This run uses the ASAP7 PDK with modified .lib files. The gates' delay, capacitance and power values were changed, so the results differ from those of the original ASAP7. The other PDK files (.lef, .gds, wire RC) are unchanged.

==> src/rtl/stream_switch_sequencer_if.sv <==
`default_nettype none
// ============================================================================
// Module   : stream_switch_sequencer_if
// Purpose  : Bundles the select-request handshake and the switch ingress
//            monitor taps seen by stream_switch_sequencer.
// Signals  : req_valid/req_select/req_ready - select request handshake
//            axis_tvalid/axis_tready/axis_tlast - ingress beat monitor taps
//            (axis_tready is the post-gate ready actually seen by the switch)
// Modports : master - request source / integrator side
//            slave  - sequencer side
// Revision : 1.0 - initial release
// ============================================================================
interface stream_switch_sequencer_if #(
    parameter int CL_M_COUNT = 1
);
    logic                  req_valid;
    logic [CL_M_COUNT-1:0] req_select;
    logic                  req_ready;
    logic                  axis_tvalid;
    logic                  axis_tready;
    logic                  axis_tlast;

    modport master (
        output req_valid,
        output req_select,
        input  req_ready,
        output axis_tvalid,
        output axis_tready,
        output axis_tlast
    );

    modport slave (
        input  req_valid,
        input  req_select,
        output req_ready,
        input  axis_tvalid,
        input  axis_tready,
        input  axis_tlast
    );
endinterface
`default_nettype wire

==> src/rtl/stream_switch_sequencer.sv <==
`default_nettype none
// ============================================================================
// Module   : stream_switch_sequencer
// Purpose  : Applies a new demux output select only on a packet boundary and
//            after the datapath has drained. While a request is in flight the
//            gate output asks the integrator to hold ingress tready low at the
//            start of a new packet; a packet already in progress is never
//            stalled. Invalid selects and wait timeouts abort the request.
// Ports    : axil_aclk     - clock
//            axil_aresetn  - asynchronous active-low reset
//            ctl           - request handshake + ingress monitor (slave)
//            gate          - 1 = hold ingress tready low at packet start
//            select_active - select driven into the demux
//            busy          - a request is in flight
//            done          - one-cycle completion pulse
//            done_ok       - qualifies done: 1 = applied, 0 = aborted
//            timeout_err   - sticky wait-for-end-of-packet timeout flag
//            err_clear     - clears timeout_err (a same-cycle set wins)
//            switch_count  - applied switches, wraps at 2^16
// Notes    : M_COUNT must be >= 2, DRAIN_CYCLES in 0..255,
//            TIMEOUT_CYCLES in 0..65535 (0 disables the timeout).
// Revision : 1.0 - initial release
// ============================================================================
module stream_switch_sequencer #(
    parameter int M_COUNT        = 2,
    parameter int CL_M_COUNT     = $clog2(M_COUNT),
    parameter int DRAIN_CYCLES   = 2,
    parameter int TIMEOUT_CYCLES = 65535,
    parameter int RESET_SELECT   = 0
) (
    input  wire logic                  axil_aclk,
    input  wire logic                  axil_aresetn,
    stream_switch_sequencer_if.slave   ctl,
    output logic                       gate,
    output logic [CL_M_COUNT-1:0]      select_active,
    output logic                       busy,
    output logic                       done,
    output logic                       done_ok,
    output logic                       timeout_err,
    input  wire logic                  err_clear,
    output logic [15:0]                switch_count
);

    typedef enum logic [2:0] {
        S_IDLE     = 3'd0,
        S_WAIT_EOP = 3'd1,
        S_DRAIN    = 3'd2,
        S_APPLY    = 3'd3,
        S_ABORT    = 3'd4
    } state_t;

    localparam logic [CL_M_COUNT-1:0] RESET_SEL    = CL_M_COUNT'(RESET_SELECT);
    localparam bit                    DRAIN_EN     = (DRAIN_CYCLES != 0);
    localparam bit                    TIMEOUT_EN   = (TIMEOUT_CYCLES != 0);
    // Terminal counter values; the guarded forms keep the constants in range
    // when the corresponding feature is disabled.
    localparam logic [7:0]            DRAIN_LAST   = 8'(DRAIN_EN ? DRAIN_CYCLES - 1 : 0);
    localparam logic [15:0]           TIMEOUT_LAST = 16'(TIMEOUT_EN ? TIMEOUT_CYCLES - 1 : 0);

    state_t                  state;
    state_t                  state_nxt;
    logic [CL_M_COUNT-1:0]   sel_q;
    logic                    in_packet;
    logic [15:0]             wait_cnt;
    logic [7:0]              drain_cnt;

    logic                    beat;
    logic                    eop_beat;
    logic                    accept;
    logic                    req_bad;
    logic                    wait_exit;
    logic                    wait_timeout;

    // ------------------------------------------------------------------
    // Ingress monitor decode
    // ------------------------------------------------------------------
    assign beat     = ctl.axis_tvalid && ctl.axis_tready;
    assign eop_beat = beat && ctl.axis_tlast;

    // Requests are only taken in IDLE; anything presented while busy is
    // simply not acknowledged and therefore never queued.
    assign accept   = ctl.req_valid && (state == S_IDLE);
    assign req_bad  = (int'(ctl.req_select) >= M_COUNT);

    // The link is between packets either when no packet is open or when the
    // closing beat is transferring right now.
    assign wait_exit    = !in_packet || eop_beat;
    assign wait_timeout = TIMEOUT_EN && (wait_cnt == TIMEOUT_LAST);

    // ------------------------------------------------------------------
    // FSM state register
    // ------------------------------------------------------------------
    always_ff @(posedge axil_aclk or negedge axil_aresetn) begin
        if (!axil_aresetn) begin
            state <= S_IDLE;
        end else begin
            state <= state_nxt;
        end
    end

    // ------------------------------------------------------------------
    // FSM next state and state-decoded outputs
    // ------------------------------------------------------------------
    always_comb begin
        state_nxt     = state;
        ctl.req_ready = 1'b0;
        busy          = 1'b1;
        gate          = 1'b1;

        case (state)
            S_IDLE: begin
                ctl.req_ready = 1'b1;
                busy          = 1'b0;
                gate          = 1'b0;
                if (accept) begin
                    state_nxt = req_bad ? S_ABORT : S_WAIT_EOP;
                end
            end
            S_WAIT_EOP: begin
                // A boundary seen in the same cycle as the timeout wins.
                if (wait_exit) begin
                    state_nxt = DRAIN_EN ? S_DRAIN : S_APPLY;
                end else if (wait_timeout) begin
                    state_nxt = S_ABORT;
                end
            end
            S_DRAIN: begin
                if (drain_cnt == DRAIN_LAST) begin
                    state_nxt = S_APPLY;
                end
            end
            S_APPLY: begin
                state_nxt = S_IDLE;
            end
            S_ABORT: begin
                state_nxt = S_IDLE;
            end
            default: begin
                state_nxt = S_IDLE;
            end
        endcase
    end

    // ------------------------------------------------------------------
    // Datapath: packet tracking, counters, select and status registers
    // ------------------------------------------------------------------
    always_ff @(posedge axil_aclk or negedge axil_aresetn) begin
        if (!axil_aresetn) begin
            sel_q         <= '0;
            in_packet     <= 1'b0;
            wait_cnt      <= 16'd0;
            drain_cnt     <= 8'd0;
            select_active <= RESET_SEL;
            switch_count  <= 16'd0;
            done          <= 1'b0;
            done_ok       <= 1'b0;
            timeout_err   <= 1'b0;
        end else begin
            done    <= 1'b0;
            done_ok <= 1'b0;

            if (beat) begin
                in_packet <= !ctl.axis_tlast;
            end

            if (accept) begin
                sel_q <= ctl.req_select;
            end

            // Both counters sit at zero outside their own state, so each
            // starts from zero on entry without an explicit load.
            wait_cnt  <= (state == S_WAIT_EOP) ? wait_cnt + 16'd1 : 16'd0;
            drain_cnt <= (state == S_DRAIN)    ? drain_cnt + 8'd1 : 8'd0;

            if (state == S_APPLY) begin
                select_active <= sel_q;
                switch_count  <= switch_count + 16'd1;
                done          <= 1'b1;
                done_ok       <= 1'b1;
            end

            if (state == S_ABORT) begin
                done <= 1'b1;
            end

            if ((state == S_WAIT_EOP) && !wait_exit && wait_timeout) begin
                timeout_err <= 1'b1;
            end else if (err_clear) begin
                timeout_err <= 1'b0;
            end
        end
    end

endmodule
`default_nettype wire

==> src/flat_wrapper.sv <==
// flat-port wrapper written by rule: the top's interface ports become plain ports
module stream_switch_sequencer_flat 
#(
    parameter int M_COUNT        = 2,
    parameter int CL_M_COUNT     = $clog2(M_COUNT),
    parameter int DRAIN_CYCLES   = 2,
    parameter int TIMEOUT_CYCLES = 65535,
    parameter int RESET_SELECT   = 0
)
  (axil_aclk, axil_aresetn, gate, select_active, busy, done, done_ok, timeout_err, err_clear, switch_count, ctl_req_valid, ctl_req_select, ctl_req_ready, ctl_axis_tvalid, ctl_axis_tready, ctl_axis_tlast);
  stream_switch_sequencer_if #(.CL_M_COUNT(CL_M_COUNT)) ctl_i ();
  input  wire logic axil_aclk;
  input  wire logic axil_aresetn;
  output logic gate;
  output logic [CL_M_COUNT-1:0] select_active;
  output logic busy;
  output logic done;
  output logic done_ok;
  output logic timeout_err;
  input  wire logic err_clear;
  output logic [15:0] switch_count;
  input wire logic [$bits(ctl_i.req_valid)-1:0] ctl_req_valid;
  input wire logic [$bits(ctl_i.req_select)-1:0] ctl_req_select;
  output wire logic [$bits(ctl_i.req_ready)-1:0] ctl_req_ready;
  input wire logic [$bits(ctl_i.axis_tvalid)-1:0] ctl_axis_tvalid;
  input wire logic [$bits(ctl_i.axis_tready)-1:0] ctl_axis_tready;
  input wire logic [$bits(ctl_i.axis_tlast)-1:0] ctl_axis_tlast;
  assign ctl_i.req_valid = ctl_req_valid;
  assign ctl_i.req_select = ctl_req_select;
  assign ctl_req_ready = ctl_i.req_ready;
  assign ctl_i.axis_tvalid = ctl_axis_tvalid;
  assign ctl_i.axis_tready = ctl_axis_tready;
  assign ctl_i.axis_tlast = ctl_axis_tlast;
  stream_switch_sequencer #(.M_COUNT(M_COUNT), .CL_M_COUNT(CL_M_COUNT), .DRAIN_CYCLES(DRAIN_CYCLES), .TIMEOUT_CYCLES(TIMEOUT_CYCLES), .RESET_SELECT(RESET_SELECT)) u_core (.axil_aclk(axil_aclk), .axil_aresetn(axil_aresetn), .ctl(ctl_i), .gate(gate), .select_active(select_active), .busy(busy), .done(done), .done_ok(done_ok), .timeout_err(timeout_err), .err_clear(err_clear), .switch_count(switch_count));
endmodule
==> config.mk <==
export PLATFORM = asap7
export DESIGN_NAME = stream_switch_sequencer_flat
export DESIGN_NICKNAME = d
export VERILOG_FILES = /design/src/rtl/stream_switch_sequencer_if.sv /design/src/rtl/stream_switch_sequencer.sv /design/src/flat_wrapper.sv
export SDC_FILE = /design/constraint.sdc
export NUM_CORES = 1
export LEC_CHECK = 0
export BC_NLDM_LIB_FILES = /design/modified/asap7sc7p5t_AO_RVT_FF_nldm_211120.lib /design/modified/asap7sc7p5t_INVBUF_RVT_FF_nldm_220122.lib /design/modified/asap7sc7p5t_OA_RVT_FF_nldm_211120.lib /design/modified/asap7sc7p5t_SIMPLE_RVT_FF_nldm_211120.lib /design/modified/asap7sc7p5t_SEQ_RVT_FF_nldm_220123.lib
export BUFFER_PORTS_ARGS = -buffer_cell BUFx2_ASAP7_75t_R
export CORE_MARGIN = 1
export CORE_UTILIZATION = 54
export CORNER = BC
export CTS_CLUSTER_SIZE = 12
export DETAILED_ROUTE_END_ITERATION = 16
export GPL_ROUTABILITY_DRIVEN = 0
export PLACE_DENSITY = 0.76
export SYNTH_ARGS = -nofsm -noshare
export SYNTH_HDL_FRONTEND = slang
export SYNTH_SLANG_ARGS = --single-unit
==> constraint.sdc <==
# times in ps, capacitances in fF
create_clock -name axil_aclk -period 350 [get_ports axil_aclk]
set_input_delay 70 -clock axil_aclk [delete_from_list [all_inputs] [get_ports axil_aclk]]
set_output_delay 70 -clock axil_aclk [all_outputs]
set_load 1 [all_outputs]
==> asap7_excerpts/config.mk <==
# From asap7/config.mk (excerpt)
# The design's config.mk overrides what is set with ?=.
export DONT_USE_CELLS          = *x1p*_ASAP7* *xp*_ASAP7*
export DONT_USE_CELLS          += SDF* ICG*
export PLACE_DENSITY ?= 0.60
export MIN_ROUTING_LAYER       ?= M2
export MIN_CLK_ROUTING_LAYER   ?= M4
export MAX_ROUTING_LAYER       ?= M7
==> asap7_excerpts/tech.lef <==
# From asap7/lef/asap7_tech_1x_201209.lef (excerpt)
LAYER M1
  TYPE ROUTING ;
  DIRECTION VERTICAL ;
  PITCH 0.036 ;
  WIDTH 0.018 ;
END M1
LAYER M2
  TYPE ROUTING ;
  DIRECTION HORIZONTAL ;
  WIDTH 0.018 ;
  PITCH 0.045 0.036 ;
END M2
LAYER M3
  TYPE ROUTING ;
  DIRECTION VERTICAL ;
  PITCH 0.036 ;
  WIDTH 0.018 ;
END M3
LAYER M4
  TYPE ROUTING ;
  DIRECTION HORIZONTAL ;
  PITCH 0.048 ;
  WIDTH 0.024 ;
END M4
LAYER M5
  TYPE ROUTING ;
  DIRECTION VERTICAL ;
  PITCH 0.048 ;
  WIDTH 0.024 ;
END M5
LAYER M6
  TYPE ROUTING ;
  DIRECTION HORIZONTAL ;
  PITCH 0.064 ;
  WIDTH 0.032 ;
END M6
LAYER M7
  TYPE ROUTING ;
  DIRECTION VERTICAL ;
  PITCH 0.064 ;
  WIDTH 0.032 ;
  TYPE ROUTING ;
  DIRECTION VERTICAL ;
END M7
# From asap7/lef/asap7sc7p5t_28_R_1x_220121a.lef (excerpt)
SITE asap7sc7p5t
  CLASS CORE ;
  SIZE 0.054 BY 0.270 ;
END asap7sc7p5t
==> asap7_excerpts/setRC.tcl <==
# From asap7/setRC.tcl (excerpt)
# kohm/um and fF/um, for estimates until the routed wires are extracted.
set_layer_rc -layer M2 -resistance 4.62311E-02 -capacitance 1.84542E-01
set_layer_rc -layer M3 -resistance 3.63251E-02 -capacitance 1.53955E-01
set_layer_rc -layer M4 -resistance 2.03083E-02 -capacitance 1.89434E-01
set_layer_rc -layer M5 -resistance 1.93005E-02 -capacitance 1.71593E-01
set_layer_rc -layer M6 -resistance 1.18619E-02 -capacitance 1.76146E-01
set_layer_rc -layer M7 -resistance 1.25311E-02 -capacitance 1.47030E-01
set_wire_rc -signal -resistance 3.23151E-02 -capacitance 1.73323E-01
set_wire_rc -clock -resistance 5.13971E-02 -capacitance 1.44549E-01
==> asap7_excerpts/modified/cells.lib <==
/* modified .lib (not the original values) */
/* Excerpt of the modified library that the flow read. Cells: for some kinds of gate, the type with
   the most instances after synthesis of run 1. Some cells of the worst setup path after synthesis
   of run 1 are included. Delay tables are given for some arcs of that path, cut to the rows and
   columns near its slews and loads. Where several tables fit an arc's edges, the slowest sets its
   delay; tables that set no delay on this path are left out. Further tables are examples, with
   their first few index points only. Units and nominal conditions, the same in each file, are given
   once. Everything else is left out. */
/* /design/modified/asap7sc7p5t_AO_RVT_FF_nldm_211120.lib (modified) */
library (asap7sc7p5t_AO_RVT_FF_nldm_211120) {
  delay_model : table_lookup;
  capacitive_load_unit (1,ff);
  leakage_power_unit : "1pW";
  time_unit : "1ps";
  voltage_unit : "1V";
  nom_voltage : 0.77;
  lu_table_template (delay_template_7x7_x1) {
    variable_1 : input_net_transition;
    variable_2 : total_output_net_capacitance;
  }
  cell (AOI21x1_ASAP7_75t_R) {
    area : 0.11664;
    leakage_power () {
      value : 58.9786;
    }
    pin (Y) {
      direction : output;
      function : "(!A1 * !B) + (!A2 * !B)";
      timing () {
        related_pin : "A1";
        timing_sense : negative_unate;
        timing_type : combinational;
        cell_rise (delay_template_7x7_x1) {
          index_1 ("5, 10, 20");
          index_2 ("0.36, 0.72, 1.44");
          values ( \
            "6.62464, 7.77485, 9.96641", \
            "7.66827, 8.94696, 11.1765", \
            "9.09613, 10.5685, 13.1971" \
          );
        }
      }
    }
    pin (A1) {
      direction : input;
      capacitance : 1.25219;
      rise_capacitance : 1.23551;
      fall_capacitance : 1.25219;
    }
    pin (A2) {
      direction : input;
      capacitance : 1.10067;
      rise_capacitance : 1.09973;
      fall_capacitance : 1.10067;
    }
    pin (B) {
      direction : input;
      capacitance : 1.25404;
      rise_capacitance : 1.25404;
      fall_capacitance : 1.25152;
    }
  }
}
/* /design/modified/asap7sc7p5t_INVBUF_RVT_FF_nldm_220122.lib (modified) */
library (asap7sc7p5t_INVBUF_RVT_FF_nldm_211120) {
  lu_table_template (delay_template_7x7_x1) {
    variable_1 : input_net_transition;
    variable_2 : total_output_net_capacitance;
  }
  cell (BUFx2_ASAP7_75t_R) {
    area : 0.0729;
    leakage_power () {
      value : 51.3174;
    }
    pin (Y) {
      direction : output;
      function : "A";
      timing () {
        related_pin : "A";
        timing_sense : positive_unate;
        timing_type : combinational;
        cell_rise (delay_template_7x7_x1) {
          index_1 ("5, 10");
          index_2 ("1.44, 2.88, 5.76");
          values ( \
            "20.9178, 24.6877, 31.3724", \
            "23.4312, 27.1915, 33.8804" \
          );
        }
      }
    }
    pin (A) {
      direction : input;
      capacitance : 0.530879;
      rise_capacitance : 0.530879;
      fall_capacitance : 0.53057;
    }
  }
  cell (INVx1_ASAP7_75t_R) {
    area : 0.04374;
    leakage_power () {
      value : 19.8959;
    }
    pin (Y) {
      direction : output;
      function : "!A";
      timing () {
        related_pin : "A";
        timing_sense : negative_unate;
        timing_type : combinational;
        cell_rise (delay_template_7x7_x1) {
          index_1 ("5, 10");
          index_2 ("0.72, 1.44, 2.88");
          values ( \
            "4.32437, 5.96865, 9.18842", \
            "5.55498, 7.36882, 10.5741" \
          );
        }
      }
    }
    pin (A) {
      direction : input;
      capacitance : 0.690553;
      rise_capacitance : 0.690515;
      fall_capacitance : 0.690553;
    }
  }
}
/* /design/modified/asap7sc7p5t_OA_RVT_FF_nldm_211120.lib (modified) */
library (asap7sc7p5t_OA_RVT_FF_nldm_211120) {
  lu_table_template (delay_template_7x7_x1) {
    variable_1 : input_net_transition;
    variable_2 : total_output_net_capacitance;
  }
  cell (OAI21x1_ASAP7_75t_R) {
    area : 0.11664;
    leakage_power () {
      value : 36.6298;
    }
    pin (Y) {
      direction : output;
      function : "(!A1 * !A2) + (!B)";
      timing () {
        related_pin : "A1";
        timing_sense : negative_unate;
        timing_type : combinational;
        cell_rise (delay_template_7x7_x1) {
          index_1 ("5, 10");
          index_2 ("0.72, 1.44, 2.88");
          values ( \
            "6.86169, 8.58604, 11.9223", \
            "8.21657, 9.91386, 13.2603" \
          );
        }
      }
    }
    pin (A1) {
      direction : input;
      capacitance : 1.26399;
      rise_capacitance : 1.26399;
      fall_capacitance : 1.24942;
    }
    pin (A2) {
      direction : input;
      capacitance : 1.1005;
      rise_capacitance : 1.09916;
      fall_capacitance : 1.1005;
    }
    pin (B) {
      direction : input;
      capacitance : 1.40647;
      rise_capacitance : 1.40584;
      fall_capacitance : 1.40647;
    }
  }
}
/* /design/modified/asap7sc7p5t_SIMPLE_RVT_FF_nldm_211120.lib (modified) */
library (asap7sc7p5t_SIMPLE_RVT_FF_nldm_250407) {
  lu_table_template (delay_template_7x7) {
    variable_1 : input_net_transition;
    variable_2 : total_output_net_capacitance;
  }
  power_lut_template (power_template_7x7) {
    variable_1 : input_transition_time;
    variable_2 : total_output_net_capacitance;
  }
  cell (AND3x1_ASAP7_75t_R) {
    area : 0.08748;
    cell_leakage_power : 49.0065;
    leakage_power () {
      value : 49.0065;
    }
    pin (Y) {
      direction : output;
      function : "(A * B * C)";
      timing () {
        related_pin : "A";
        timing_sense : positive_unate;
        timing_type : combinational;
        cell_rise (delay_template_7x7) {
          index_1 ("5, 10");
          index_2 ("0.72, 1.44");
          values ( \
            "15.7137, 18.2676", \
            "16.9664, 19.5061" \
          );
        }
      }
      internal_power () {
        related_pin : "C";
        rise_power (power_template_7x7) {
          index_1 ("5, 10");
          index_2 ("0.72, 1.44");
          values ( \
            "0.224517, 0.230615", \
            "0.217897, 0.223929" \
          );
        }
      }
    }
    pin (A) {
      direction : input;
      capacitance : 0.620656;
      rise_capacitance : 0.619801;
      fall_capacitance : 0.620656;
    }
    pin (B) {
      direction : input;
      capacitance : 0.581825;
      rise_capacitance : 0.581825;
      fall_capacitance : 0.571212;
    }
    pin (C) {
      direction : input;
      capacitance : 0.613146;
      rise_capacitance : 0.613146;
      fall_capacitance : 0.601804;
    }
  }
  cell (NAND2x1_ASAP7_75t_R) {
    area : 0.08748;
    cell_leakage_power : 29.9393;
    leakage_power () {
      value : 29.9393;
    }
    pin (Y) {
      direction : output;
      function : "(!A) + (!B)";
      timing () {
        related_pin : "A";
        timing_sense : negative_unate;
        timing_type : combinational;
        cell_rise (delay_template_7x7) {
          index_1 ("5, 10");
          index_2 ("0.72, 1.44");
          values ( \
            "6.82435, 8.58634", \
            "8.2667, 10.0392" \
          );
        }
      }
    }
    pin (A) {
      direction : input;
      capacitance : 1.25162;
      rise_capacitance : 1.25162;
      fall_capacitance : 1.21256;
    }
    pin (B) {
      direction : input;
      capacitance : 1.25344;
      rise_capacitance : 1.25157;
      fall_capacitance : 1.25344;
    }
  }
  cell (NOR2x1_ASAP7_75t_R) {
    area : 0.08748;
    cell_leakage_power : 16.5142;
    leakage_power () {
      value : 16.5142;
    }
    pin (Y) {
      direction : output;
      function : "(!A * !B)";
      timing () {
        related_pin : "A";
        timing_sense : negative_unate;
        timing_type : combinational;
        cell_rise (delay_template_7x7) {
          index_1 ("5, 10, 20");
          index_2 ("0.72, 1.44");
          values ( \
            "7.2763, 9.30214", \
            "8.58328, 10.6738", \
            "10.2671, 12.7595" \
          );
        }
      }
    }
    pin (A) {
      direction : input;
      capacitance : 1.1766;
      rise_capacitance : 1.13697;
      fall_capacitance : 1.1766;
    }
    pin (B) {
      direction : input;
      capacitance : 1.19253;
      rise_capacitance : 1.19253;
      fall_capacitance : 1.19041;
    }
  }
  cell (OR3x1_ASAP7_75t_R) {
    area : 0.08748;
    cell_leakage_power : 42.956;
    leakage_power () {
      value : 42.956;
    }
    pin (Y) {
      direction : output;
      function : "(A) + (B) + (C)";
    }
    pin (A) {
      direction : input;
      capacitance : 0.777897;
      rise_capacitance : 0.777897;
      fall_capacitance : 0.776436;
    }
    pin (B) {
      direction : input;
      capacitance : 0.729693;
      rise_capacitance : 0.715737;
      fall_capacitance : 0.729693;
    }
    pin (C) {
      direction : input;
      capacitance : 0.769059;
      rise_capacitance : 0.753464;
      fall_capacitance : 0.769059;
    }
  }
  cell (OR3x2_ASAP7_75t_R) {
    area : 0.10206;
    pin (Y) {
      direction : output;
      function : "(A) + (B) + (C)";
      timing () {
        related_pin : "A";
        timing_sense : positive_unate;
        timing_type : combinational;
        cell_fall (delay_template_7x7) {
          index_1 ("10, 20, 40");
          index_2 ("1.44, 2.88, 5.76");
          values ( \
            "35.2156, 39.4955, 46.4476", \
            "39.406, 43.6768, 50.6177", \
            "47.4597, 51.8116, 58.7744" \
          );
        }
      }
    }
    pin (A) {
      direction : input;
      capacitance : 0.778939;
      rise_capacitance : 0.778939;
      fall_capacitance : 0.777708;
    }
    pin (B) {
      direction : input;
      capacitance : 0.729629;
      rise_capacitance : 0.715537;
      fall_capacitance : 0.729629;
    }
    pin (C) {
      direction : input;
      capacitance : 0.765656;
      rise_capacitance : 0.750138;
      fall_capacitance : 0.765656;
    }
  }
  cell (OR5x1_ASAP7_75t_R) {
    area : 0.11664;
    pin (Y) {
      direction : output;
      function : "(A) + (B) + (C) + (D) + (E)";
      timing () {
        related_pin : "E";
        timing_sense : positive_unate;
        timing_type : combinational;
        cell_fall (delay_template_7x7) {
          index_1 ("10, 20, 40, 80, 160");
          index_2 ("1.44, 2.88, 5.76, 11.52");
          values ( \
            "52.2013, 59.7902, 72.2771, 93.9339", \
            "54.343, 61.9213, 74.3895, 96.0472", \
            "57.8599, 65.446, 77.9607, 99.63", \
            "62.4312, 70.245, 82.9378, 104.872", \
            "68.9307, 76.9858, 90.0859, 112.362" \
          );
        }
      }
    }
    pin (A) {
      direction : input;
      capacitance : 0.675135;
      rise_capacitance : 0.675135;
      fall_capacitance : 0.672869;
    }
    pin (B) {
      direction : input;
      capacitance : 0.621749;
      rise_capacitance : 0.60819;
      fall_capacitance : 0.621749;
    }
    pin (C) {
      direction : input;
      capacitance : 0.619364;
      rise_capacitance : 0.605147;
      fall_capacitance : 0.619364;
    }
    pin (D) {
      direction : input;
      capacitance : 0.619847;
      rise_capacitance : 0.604526;
      fall_capacitance : 0.619847;
    }
    pin (E) {
      direction : input;
      capacitance : 0.668362;
      rise_capacitance : 0.652065;
      fall_capacitance : 0.668362;
    }
  }
  cell (TIEHIx1_ASAP7_75t_R) {
    area : 0.04374;
    cell_leakage_power : 0.371884;
    leakage_power () {
      value : 0.371884;
    }
    pin (H) {
      direction : output;
      function : "1";
    }
  }
  cell (XNOR2x1_ASAP7_75t_R) {
    area : 0.17496;
    pin (Y) {
      direction : output;
      function : "(A * B) + (!A * !B)";
      timing () {
        related_pin : "B";
        timing_sense : positive_unate;
        timing_type : combinational;
        when : "A";
        cell_fall (delay_template_7x7) {
          index_1 ("20, 40, 80");
          index_2 ("0.72, 1.44");
          values ( \
            "27.9102, 30.6835", \
            "34.7174, 37.5765", \
            "44.1821, 47.1683" \
          );
        }
      }
    }
    pin (A) {
      direction : input;
      capacitance : 1.47947;
      rise_capacitance : 1.44019;
      fall_capacitance : 1.47947;
    }
    pin (B) {
      direction : input;
      capacitance : 1.49533;
      rise_capacitance : 1.48276;
      fall_capacitance : 1.49533;
    }
  }
  cell (XNOR2x2_ASAP7_75t_R) {
    area : 0.16038;
    cell_leakage_power : 103.425;
    leakage_power () {
      value : 103.425;
    }
    pin (Y) {
      direction : output;
      function : "(A * B) + (!A * !B)";
      internal_power () {
        related_pin : "B";
        rise_power (power_template_7x7) {
          index_1 ("5, 10");
          index_2 ("1.44, 2.88, 5.76");
          values ( \
            "1.0122, 1.02817, 1.04173", \
            "1.00253, 1.01754, 1.03193" \
          );
        }
      }
    }
    pin (A) {
      direction : input;
      capacitance : 0.952371;
      rise_capacitance : 0.94673;
      fall_capacitance : 0.952371;
    }
    pin (B) {
      direction : input;
      capacitance : 0.892619;
      rise_capacitance : 0.892619;
      fall_capacitance : 0.808031;
    }
  }
}
/* /design/modified/asap7sc7p5t_SEQ_RVT_FF_nldm_220123.lib (modified) */
library (asap7sc7p5t_SEQ_RVT_FF_nldm_220123) {
  lu_table_template (delay_template_7x7) {
    variable_1 : input_net_transition;
    variable_2 : total_output_net_capacitance;
  }
  power_lut_template (passive_power_template_7x1) {
    variable_1 : input_transition_time;
  }
  cell (DFFASRHQNx1_ASAP7_75t_R) {
    area : 0.37908;
    leakage_power () {
      value : 137.283;
    }
    pin (QN) {
      direction : output;
      function : "IQN";
      timing () {
        related_pin : "CLK";
        timing_sense : non_unate;
        timing_type : rising_edge;
        cell_fall (delay_template_7x7) {
          index_1 ("5, 10");
          index_2 ("1.44, 2.88, 5.76");
          values ( \
            "38.8231, 44.8863, 54.1343", \
            "40.2988, 46.3627, 55.6079" \
          );
        }
      }
    }
    pin (CLK) {
      direction : input;
      capacitance : 0.49812;
      rise_capacitance : 0.49812;
      fall_capacitance : 0.497928;
      internal_power () {
        when : "(!D * !RESETN * !SETN * !QN)";
        rise_power (passive_power_template_7x1) {
          index_1 ("5, 10");
          values ( \
            "0.17394, 0.171423" \
          );
        }
      }
    }
    pin (D) {
      direction : input;
      capacitance : 0.617195;
      rise_capacitance : 0.617195;
      fall_capacitance : 0.614306;
    }
    pin (RESETN) {
      direction : input;
      capacitance : 0.79488;
      rise_capacitance : 0.79488;
      fall_capacitance : 0.7923;
    }
    pin (SETN) {
      direction : input;
      capacitance : 1.15282;
      rise_capacitance : 1.15049;
      fall_capacitance : 1.15282;
    }
    ff (IQN,IQNN) {
      clear : "!SETN";
      clocked_on : "CLK";
      next_state : "!D";
      preset : "!RESETN";
    }
  }
}
# results with the modified .lib
After elaboration in Yosys (flattened, before gate mapping)
Cells that the tools add are included.
W data, S select, Z words.
Storage, ports and cells
  bits in registers: 49
  bits of input ports: 8
  output and inout port bits: 23
Cells by class
  $add $sub $neg: 3
  equal/unequal tests: 9
  muxes and demuxes: 13
  reduce and logical (&&, ||, !) cells: 12
Operators by type and width (count)
  $add A16 B1 Y16 const B: 2
  $eq A16 B16 Y1 const B: 1
  $mux W16: 1
  $mux W3: 4
  $pmux W3 S3: 1
  $add A8 B1 Y8 const B: 1
  $eq A8 B1 Y1 const B: 1
  $mux W8: 1
  $eq A3 B2 Y1 const B: 2
  $mux W1: 6
  $logic_and A1 B1 Y1: 5
  $ne A2 B1 Y1 const B: 2
  $eq A3 B1 Y1 const B: 1
  $eq A3 B3 Y1 const B: 1
  $logic_not A1 Y1: 3
  $logic_not A3 Y1: 1
  $ne A3 B1 Y1 const B: 1
  $reduce_and A3 Y1: 1
  $reduce_bool A2 Y1: 1
  $logic_or A1 B1 Y1: 1

Depth between registers and ports, before layout
Gate-level depths: netlist of run 1.
  depth in word-level cells: 7
  gate-level depth with buffers: 5

Worst setup path after synthesis of run 1
Ideal clock, no wire load.
  path type: reg2reg
  start: reg u_core.switch_count[3]
  end: reg u_core.switch_count[13]
  arrival time: 251.5 ps
  data required time: 342.7 ps
  slack: 91.2 ps
  cell stages (with the launch flop): 5
  buffers on the path: 0
  cell sequence: DFFASRHQNx1 -> OR3x2 -> OR5x1 -> OR5x1 -> XNOR2x1
Between the ends
  word-level cells in the longest chain between the ends: 1
Ends and longest elaborated chain
  start, declared: line stream_switch_sequencer.sv:41  | output logic [15:0] switch_count
  start signal, assigned: line stream_switch_sequencer.sv:177  | switch_count <= switch_count + 16'd1;
  $add A16 B1 Y16: line stream_switch_sequencer.sv:177
No other way between the ends.
A chain may end at the register's enable or synchronous reset.

Worst setup path after layout of run 1
  start: reg u_core.switch_count[3]
  end: reg u_core.switch_count[11]
Same word-level chain as after synthesis.

The excerpt's cells in the synthesized netlist of run 1
Instances and area
  DFFASRHQNx1: count 49, total area 18.575 sq um
  INVx1: count 27, total area 1.181 sq um
  AND3x1: count 20, total area 1.750 sq um
  NAND2x1: count 16, total area 1.400 sq um
  OR3x1: count 15, total area 1.312 sq um
  XNOR2x2: count 9, total area 1.443 sq um
  OR5x1: count 9, total area 1.050 sq um
  OAI21x1: count 8, total area 0.933 sq um
  BUFx2: count 6, total area 0.437 sq um
  XNOR2x1: count 5, total area 0.875 sq um
  NOR2x1: count 4, total area 0.350 sq um
  AOI21x1: count 3, total area 0.350 sq um
  OR3x2: count 1, total area 0.102 sq um
  TIEHIx1: count 1, total area 0.044 sq um
  other types (14): count 43, total area 4.476 sq um
  all cells: count 216, total area 34.278 sq um

Slew, load and delay along the worst setup path after synthesis of run 1
Ideal clock, no wire load.
Start of the path
  path type: reg2reg
  clock arrival at the launching flip-flop: 0.0 ps
Arc by arc
  DFFASRHQNx1: timing arc CLK->QN, edges rise->fall, slew at the input 0.0 ps, fanout 4, load 3.42 fF, cell delay 45.2 ps
  OR3x2: timing arc A->Y, edges fall->fall, slew at the input 28.2 ps, fanout 6, load 4.58 fF, cell delay 51.1 ps
  OR5x1: timing arc E->Y, edges fall->fall, slew at the input 27.0 ps, fanout 5, load 4.06 fF, cell delay 68.2 ps
  OR5x1: timing arc E->Y, edges fall->fall, slew at the input 41.6 ps, fanout 1, load 1.50 fF, cell delay 58.3 ps
  XNOR2x1: timing arc B->Y, edges fall->fall, slew at the input 23.3 ps, fanout 1, load 0.61 fF, cell delay 28.6 ps
At the end point
  arrival time: 251.5 ps
  data required time: 342.7 ps
  slack: 91.2 ps

# results with the modified .lib
==> results.py, run 1 <==
metrics = {
    "floorplan": {
        "start_util": 0.551,
        "ios": 31,
        "die_h_um": 9.97,
        "die_width_um": 9.97,
        "row_count": 29,
        "dieArea_sq_um": 99.3,
        "core-area_sq_um": 62.2,
    },
    "setup_path": {
        "cp_data_required_time_ps": 407,
        "crit_buf_inv": 0,
        "critPathTopFamily": "simple AND/OR/NAND/NOR gates",
        "setup.worst_path.end_class": "flip-flop",
        "crit_path_start_kind": "flip-flop",
        "crit_chain": "OR3x2 -> OR5x1 -> OR3x1 -> XNOR2x2",
        "slowest_stage": "OR5x1",
        "crit_path_max_incr_delay_ps": 71,
        "cp_data_arrival_time_ps": 333,
        "worst-path-max-fanout": 6,
        "crit_type": "flip-flop to flip-flop",
    },
    "grt": {
        "grt_max_degree": 50,
        "grt-ovfl-total": 0,
        "gr-usage-m2": 0.152,
        "grt_busiest_layer": "M2",
        "use_m3": 0.143,
        "grt_pass1_wl_um": 902,
        "grt_pass1_vias": 2091,
        "use_m4": 0.0251,
        "track_usage": 0.0692,
    },
    "route": {
        "first_pass_iters": 4,
        "wl_per_cell_um": 1.53,
        "vias_per_cell": 6.28,
        "detail-route-antenna-nets": 0,
        "wl_um": 540,
        "drtIter0Drc": 45,
        "drc_errors": 0,
        "vias": 2210,
    },
    "placed_design": {
        "port_buffers": 30,
        "dp.cells": 344,
        "post-place-ws_ps": 84.1,
        "dp_hpwl_um": 390,
    },
    "sta": {
        "skew_ps": 7.18,
        "finalSetupViolCount": 0,
        "tightestPinTransition_ps": 263,
        "period_minus_slack_ps": 276,
        "grt_setup_unrepaired": "no",
        "slew_violations": 0,
        "worst_slack_ps": 73.9,
        "hold_viol": 0,
        "tns_ps": 0,
        "slew_headroom": 0.177,
        "fmax_mhz": 3620,
        "finalCritPeriodShare": 0.789,
    },
    "final_layout": {
        "layout.nets": 301,
        "final_cell_count_no_fill": 352,
        "drive_gt1_frac": 0.255,
        "final_core_utilization": 0.653,
        "diodes": 0,
        "syn_to_final_growth_pct": 18.5,
    },
    "min_path": {
        "worst_hold_path_type": "primary input to flip-flop",
    },
    "yosys": {
        "yosys-top-cells-area": "DFFASRHQNx1 54%, AND3x1 5.1%, XNOR2x2 4.2%",
        "ys.warnings.count": 1,
        "yosysUniqueCellTypes": 28,
        "synth_largest_area_cell": "DFFASRHQNx1",
        "synth-seq-cells": 49,
        "synthArstFlopShare": 1.00,
        "ys_seq_area_frac": 0.542,
        "ys.flop_type": "DFFASRHQNx1",
        "syn_avg_cell_area_sq_um": 0.159,
        "synthCells": 216,
        "syn_area_sq_um": 34.3,
        "yosys.area.top_type_share": 0.542,
    },
    "job": {
        "cap_violations": 0,
    },
    "pwr": {
        "power.density_nw_per_um2": 8960,
        "power_uw": 364,
        "ir_worst_vdd_mv": 3.38,
        "p_leak_nw": 11.6,
    },
    "cts": {
        "cts.repair.resized": 0,
        "clkTransAtPathRegs_ps": 56,
        "clock_path_buffers": 2,
        "cts-root-buf": "BUFx2",
        "cts_setup_buffers": 0,
        "cts.sink_count": 49,
        "postCtsHoldBufs": 0,
        "htreeDepth": 2,
        "numCtsBuffers": 5,
        "clk_latency_ps": 71,
        "tritoncts": "done",
    },
    "status": {
        "status": "finished, final reports clean",
    },
}
-- report_power, final --
part	internal, mW	total (mW)	switching [mW]
clock	0.0483	0.118	0.0699
combinational	0.0519	0.126	0.0742
sequential	0.0900	0.120	0.0295
total	0.190	0.364	0.174
-- cell type report --
cell class	instances	area, sq um
Fill cell	354	21.5
Sequential cell	49	18.6
Multi-Input combinational cell	131	13.8
Timing Repair Buffer	30	2.19
Tie cell	49	2.14
Tap cell	58	1.69
Inverter	27	1.18
Clock buffer	7	0.919
Clock inverter	1	0.0729
-- cells in the mapped netlist, types with 4 or more instances --
| cell | n |
|---|---|
| DFFASRHQNx1 | 49 |
| INVx1 | 27 |
| AND3x1 | 20 |
| NAND2x1 | 16 |
| OR3x1 | 15 |
| AND2x2 | 12 |
| OR5x1 | 9 |
| XNOR2x2 | 9 |
| OAI21x1 | 8 |
| BUFx2 | 6 |
| OR2x2 | 6 |
| OR4x1 | 6 |
| XNOR2x1 | 5 |
| NOR2x1 | 4 |
| XOR2x2 | 4 |
-- stage by stage --
stage	hold WS [ps]	area (sq um)
2_1_floorplan	35.0	36.4
4_1_cts	4.68	40.6
5_1_grt	0.259	40.6
6_report	5.75	40.6
3_3_place_gp	36.7	39.6
3_5_place_dp	36.9	39.6
-- kinds of logic (layout without fill, tap and decap cells) --
group                  count (synthesis)  in the layout  share of synthesized area
XOR/XNOR                              18             18                     0.0863
AND/OR/NAND/NOR                       96             96                      0.261
flip-flops                            49             49                      0.542
other                                  1             49                    0.00128
AO/OA/AOI/OAI                         17             17                     0.0561
buffers and inverters                 35             65                     0.0532
-- state kept, by name, summed over array words and instances (netlist names) --
| register | count |
|---|---|
| u_core.done_ok | 1 |
| u_core.done | 1 |
| u_core.switch_count | 16 |
| u_core.drain_cnt | 8 |
| u_core.state | 3 |
| u_core.sel_q | 1 |
| u_core.wait_cnt | 16 |
| u_core.timeout_err | 1 |
| u_core.in_packet | 1 |
| u_core.select_active | 1 |
-- routing by layer --
| metal | vias to the layer above | wire length (um) |
|---|---|---|
| M6 | 0 | 0 |
| M5 | 0 | 14 |
| M4 | 17 | 43 |
| M2 | 1267 | 207 |
| M1 | 817 | - |
| M3 | 109 | 274 |
| M7 | - | 0 |
-- path summary, 6_finish.rpt --
kind | from | to | slack, ps | cells past startpoint
max in group asynchronous | axil_aresetn | u_core.switch_count[4]$_DFFE_PN0P_ | 243 | 1
worst max register to register | u_core.switch_count[3]$_DFFE_PN0P_ | u_core.switch_count[11]$_DFFE_PN0P_ | 74 | 4
min in group asynchronous | axil_aresetn | u_core.wait_cnt[11]$_DFF_PN0_ | 50 | 1
worst max-delay path | u_core.switch_count[3]$_DFFE_PN0P_ | u_core.switch_count[11]$_DFFE_PN0P_ | 74 | 4
worst min register to register | u_core.sel_q$_DFFE_PN0P_ | u_core.select_active$_DFFE_PN0P_ | 37 | 1
worst min-delay path | err_clear | u_core.timeout_err$_DFFE_PN0P_ | 6 | 2
-- placed cells by master (no fill, tap or decap), drive strengths merged, types with 2 or more instances in the layout --
master,netlist,routed
AND3,20,20
AOI21,3,3
TIEHI,1,49
XNOR2,14,14
AND4,2,2
DFFASRHQN,49,49
OR5,9,9
OR2,6,6
NAND2,16,16
INV,27,28
AND2,12,12
OAI21,8,8
OR4,9,9
BUF,8,37
AO21,3,3
NOR2,4,4
OR3,17,17
XOR2,4,4
Power figures use the tool's default switching activity.
==> run 2: changes to the inputs <==
clock period = 280 ps   (was 350 ps; I/O delays follow)
# results with the modified .lib
==> run 2 against run 1 <==
Compared with the run above:
- via count is essentially flat
- count of clock-buffer cells in the layout is the same
- non-clock buffer count rose by 9
- power is 25% higher
- register-to-register slack got worse by 65 ps
- combinational power grew 29%
- cell count increased by 2.6%
- highest routed layer unchanged
- clock power up 23%
- flip-flop and latch count stayed put
- utilization increased by 1.3 points
- wire length decreased by 2.2%
==> results.py, run 2 (same netlist as run 1, synthesis figures left out) <==
metrics = {
    "setup_path": {
        "endpoint": "u_core.switch_count[9]$_DFFE_PN0P_",
        "setup.worst_path.end_class": "flip-flop",
        "rrSetupSlack_ps": 9,
        "ff2ff_path_depth": 4,
        "r2r-start": "u_core.switch_count[1]$_DFFE_PN0P_",
        "r2r_end": "u_core.switch_count[9]$_DFFE_PN0P_",
        "cp_data_required_time_ps": 336,
        "cp_data_arrival_time_ps": 328,
        "worstSetupStartpoint": "u_core.switch_count[1]$_DFFE_PN0P_",
        "crit_type": "flip-flop to flip-flop",
        "crit_path_start_kind": "flip-flop",
        "worst-path-max-fanout": 13,
    },
    "sta": {
        "finalCritPeriodShare": 0.969,
        "period_minus_slack_ps": 271,
        "fmax_mhz": 3690,
        "slew_violations": 0,
        "grt_setup_unrepaired": "no",
        "finalSetupViolCount": 0,
        "tightestPinTransition_ps": 99.5,
        "skew_ps": 6.71,
        "tns_ps": 0,
        "slew_headroom": 0.689,
        "hold_viol": 0,
    },
    "route": {
        "vias_per_cell": 6.12,
        "drtIter0Drc": 41,
        "first_pass_iters": 3,
        "wl_um": 528,
        "vias": 2209,
        "drc_errors": 0,
        "detail-route-antenna-nets": 0,
        "wl_per_cell_um": 1.46,
    },
    "final_layout": {
        "final_core_utilization": 0.666,
        "layout.nets": 310,
        "diodes": 0,
        "biggestRegsByFlops": "u_core.switch_count: 16 flops, u_core.wait_cnt: 16 flops, u_core.drain_cnt: 8 flops",
        "drive_gt1_frac": 0.277,
        "layout_common_cells": "49 x DFFASRHQNx1, 49 x TIEHIx1, 39 x BUFx2",
        "final_cell_count_no_fill": 361,
        "syn_to_final_growth_pct": 20.8,
        "nFillCells": 326,
    },
    "min_path": {
        "worst_hold_path_type": "primary input to flip-flop",
    },
    "grt": {
        "grt_max_degree": 35,
        "grt-ovfl-total": 0,
        "track_usage": 0.0695,
        "grt_pass1_vias": 2025,
        "grt_pass1_wl_um": 902,
    },
    "job": {
        "cap_violations": 0,
    },
    "pwr": {
        "power.density_nw_per_um2": 11000,
        "ir_worst_vdd_mv": 3.15,
        "p_leak_nw": 12.1,
    },
    "cts": {
        "clkTransAtPathRegs_ps": 51,
        "cts-root-buf": "BUFx2",
        "clock_path_buffers": 2,
        "clk_latency_ps": 70,
        "numCtsBuffers": 5,
        "cts.sink_count": 49,
        "htreeDepth": 2,
        "tritoncts": "done",
        "cts_setup_buffers": 0,
    },
    "placed_design": {
        "port_buffers": 30,
        "dp_hpwl_um": 389,
        "dp.cells": 349,
    },
    "floorplan": {
        "ios": 31,
        "start_util": 0.551,
        "die_h_um": 9.97,
        "die_width_um": 9.97,
        "core-area_sq_um": 62.2,
        "row_count": 29,
        "dieArea_sq_um": 99.3,
    },
    "status": {
        "status": "finished, final reports clean",
    },
}
[run 2: cell types whose count changed in the layout (fill, tap and decap cells not counted), sizes merged]
cell  change
BUF       +9
[run 2: layout make-up]
type | instances | area (sq um) | share of cell area
clock buffer | 7 | 0.919 | 0.0222
clock inverter | 1 | 0.0729 | 0.00176
inverter | 27 | 1.18 | 0.0285
multi-input combinational | 131 | 13.8 | 0.334
sequential | 49 | 18.6 | 0.449
tap | 58 | 1.69 | 0.0409
tie | 49 | 2.14 | 0.0518
timing repair buffer | 39 | 2.97 | 0.0719
[run 2: repair_timing]
| item | in CTS | in global routing |
|---|---|---|
| gates resized for setup | 0 | 0 |
| hold buffers | 2 | 2 |
| endpoints found under the hold margin | 13 | 2 |
[run 2: report_power, final]
part | switching, mW | internal [mW] | total, mW
logic | 0.0950 | 0.0677 | 0.163
registers | 0.0346 | 0.112 | 0.147
clock network | 0.0846 | 0.0602 | 0.145
total | 0.214 | 0.240 | 0.454
[run 2: worst min path at each step]
stage	depth (start not counted)	end	slack, ps	start
global placement	1	u_core.timeout_err$_DFFE_PN0P_	37	u_core.timeout_err$_DFFE_PN0P_
finish	3	u_core.in_packet$_DFFE_PN0P_	4	ctl_axis_tvalid
floorplan	1	u_core.timeout_err$_DFFE_PN0P_	35	u_core.timeout_err$_DFFE_PN0P_
global route	3	u_core.in_packet$_DFFE_PN0P_	0.06	ctl_axis_tvalid
detailed placement	1	u_core.timeout_err$_DFFE_PN0P_	37	u_core.timeout_err$_DFFE_PN0P_
CTS	3	u_core.in_packet$_DFFE_PN0P_	0.9	ctl_axis_tready
[run 2: per-stage QoR]
step	worst slack (ps)	cell area (sq um)	hold slack [ps]	power, mW
after floorplan	21.2	36.4	35.0	0.269
after global placement	21.6	40.1	36.7	0.310
after detailed placement	18.5	40.1	36.9	0.312
after CTS	9.22	41.2	0.885	0.458
after global routing	4.12	41.4	0.0609	0.478
final	8.65	41.4	4.04	0.454
[run 2: worst max-delay path: stages (launching register included)]
cell and delay, ps:
DFFASRHQNx1 54, OR3x1 35, OR4x2 74, OR5x1 58, XNOR2x2 37
[run 2: per-layer routing]
metal	wire length [um]	up-vias	part of all wire	GRT usage
M7	0	-	0	0
M6	0	0	0	0
M5	13	0	0.025	0.0227
M4	51	16	0.097	0.0271
M3	259	130	0.49	0.135
M2	203	1224	0.38	0.158
M1	-	839	-	-
==> run 3: changes to the inputs <==
clock period = 310 ps   (was 280 ps; I/O delays follow)
# results with the modified .lib
==> run 3 against run 2 <==
Compared with the run above:
- largest power group unchanged
- critical endpoint is now u_core.switch_count[11]$_DFFE_PN0P_
- clock skew is 0.28 ps higher
- worst setup slack better by 28 ps
- final area is 1.5% lower
- first-iteration DRC count is 7.3% higher
- critical path type unchanged
==> results.py, run 3 (same netlist as run 1, synthesis figures left out) <==
metrics = {
    "setup_path": {
        "crit_path_start_kind": "flip-flop",
        "slowest_stage": "OR5x1",
        "cp_data_arrival_time_ps": 330,
        "worst-path-max-fanout": 6,
        "critPathTopFamily": "simple AND/OR/NAND/NOR gates",
        "crit_path_max_incr_delay_ps": 71,
        "crit_chain": "OR3x2 -> OR5x1 -> OR3x1 -> XNOR2x2",
        "crit_type": "flip-flop to flip-flop",
        "cp_data_required_time_ps": 366,
        "crit_buf_inv": 0,
        "setup.worst_path.end_class": "flip-flop",
    },
    "cts": {
        "clock_path_buffers": 2,
        "numCtsBuffers": 5,
        "tritoncts": "done",
        "clk_latency_ps": 70,
        "cts-root-buf": "BUFx2",
        "clkTransAtPathRegs_ps": 53,
        "htreeDepth": 2,
        "cts.sink_count": 49,
    },
    "pwr": {
        "p_clk_frac": 0.313,
        "intPower_uw": 210,
        "ir_worst_vdd_mv": 3.29,
        "p_leak_nw": 11.6,
        "p_sw_uw": 193,
        "combPwrFrac": 0.352,
        "power.density_nw_per_um2": 9890,
        "swShare": 0.480,
        "seqPwrFrac": 0.335,
    },
    "final_layout": {
        "ff_latch_area_sq_um": 18.6,
        "biggestRegsByFlops": "u_core.switch_count: 16 flops, u_core.wait_cnt: 16 flops, u_core.drain_cnt: 8 flops",
        "diodes": 0,
        "nFillCells": 352,
        "drive_gt1_frac": 0.260,
        "layout.nets": 303,
        "design_area_sq_um": 40.8,
        "layout_common_cells": "49 x DFFASRHQNx1, 49 x TIEHIx1, 36 x BUFx2",
        "final_core_utilization": 0.656,
        "syn_to_final_growth_pct": 18.9,
        "multi_input_area_sq_um": 13.8,
    },
    "grt": {
        "use_m3": 0.131,
        "track_usage": 0.0669,
        "grt_busiest_layer": "M2",
        "grt_pass1_vias": 2006,
        "use_m4": 0.0263,
        "gr-usage-m2": 0.153,
        "grt_pass1_wl_um": 874,
        "grt-ovfl-total": 0,
        "grt_max_degree": 33,
    },
    "route": {
        "first_pass_iters": 4,
        "wl_um": 521,
        "drc_errors": 0,
        "wl_per_cell_um": 1.47,
        "wl_m4_um": 45,
        "drtIter0Drc": 44,
        "route.m3.wl_um": 261,
        "m2_length_um": 203,
        "vias_per_cell": 6.13,
        "detail-route-antenna-nets": 0,
        "vias": 2169,
    },
    "sta": {
        "tightestPinTransition_ps": 99.1,
        "hold_viol": 0,
        "slew_violations": 0,
        "fmax_mhz": 3650,
        "grt_setup_unrepaired": "no",
        "skew_ps": 6.99,
        "finalCritPeriodShare": 0.883,
        "period_minus_slack_ps": 274,
        "tns_ps": 0,
        "finalSetupViolCount": 0,
        "worst_slack_ps": 36.3,
        "slew_headroom": 0.690,
        "hold_slack_ps": 6.62,
    },
    "floorplan": {
        "start_util": 0.551,
        "die_width_um": 9.97,
        "die_h_um": 9.97,
        "row_count": 29,
        "core-area_sq_um": 62.2,
        "ios": 31,
        "dieArea_sq_um": 99.3,
    },
    "placed_design": {
        "placed_cell_area_sq_um": 39.8,
        "dp_hpwl_um": 388,
        "post-place-ws_ps": 44.1,
        "port_buffers": 30,
    },
    "status": {
        "status": "finished, final reports clean",
    },
    "job": {
        "cap_violations": 0,
    },
    "min_path": {
        "worst_hold_path_type": "primary input to asynchronous set/reset pin",
    },
}
==> run 3: what timing repair did <==
action,4_1_cts,5_1_grt
setup buffers,0,0
resized for setup,0,0
hold buffers,1,0
endpoints found under the hold margin,1,0
==> run 3: layout make-up <==
| type | instances | share of cell area |
|---|---|---|
| clock buffers | 6 | 0.0197 |
| tie cells | 49 | 0.0526 |
| clock inverters | 2 | 0.00286 |
| multi-input cells | 131 | 0.340 |
| flip-flops and latches | 49 | 0.456 |
| inverters | 27 | 0.0290 |
| repair buffers | 32 | 0.0590 |
| well taps | 58 | 0.0415 |
==> run 3: path summary, 6_finish.rpt <==
path / start / endpoint / slack (ps) / cells after the start
min in group axil_aclk: ctl_axis_tready / u_core.in_packet$_DFFE_PN0P_ / 8 / 3
hold reg to reg: u_core.sel_q$_DFFE_PN0P_ / u_core.select_active$_DFFE_PN0P_ / 36 / 1
max in group asynchronous: axil_aresetn / u_core.in_packet$_DFFE_PN0P_ / 215 / 2
setup / recovery: u_core.switch_count[3]$_DFFE_PN0P_ / u_core.switch_count[11]$_DFFE_PN0P_ / 36 / 4
hold / removal: axil_aresetn / u_core.wait_cnt[9]$_DFF_PN0_ / 7 / 1
setup reg to reg: u_core.switch_count[3]$_DFFE_PN0P_ / u_core.switch_count[11]$_DFFE_PN0P_ / 36 / 4
==> run 3: metrics by stage <==
step	total power, mW	instances
final	0.403	354
after global routing	0.421	354
after CTS	0.406	354
after detailed placement	0.280	345
after global placement	0.277	345
after floorplan	0.243	264
==> run 3: power groups by stage <==
stage / clock network [mW] / registers [mW] / logic (mW)
after floorplan: 0 / 0.133 / 0.110
after global placement: 0 / 0.136 / 0.141
after detailed placement: 0 / 0.137 / 0.143
after CTS: 0.127 / 0.135 / 0.144
after global routing: 0.133 / 0.138 / 0.150
final: 0.126 / 0.135 / 0.142
==> run 3: metal layers <==
metal / part of all wire / vias up
M1: - / 822
M3: 0.50 / 101
M2: 0.39 / 1228
M4: 0.086 / 18
M6: 0 / 0
M5: 0.019 / 0
M7: 0 / -
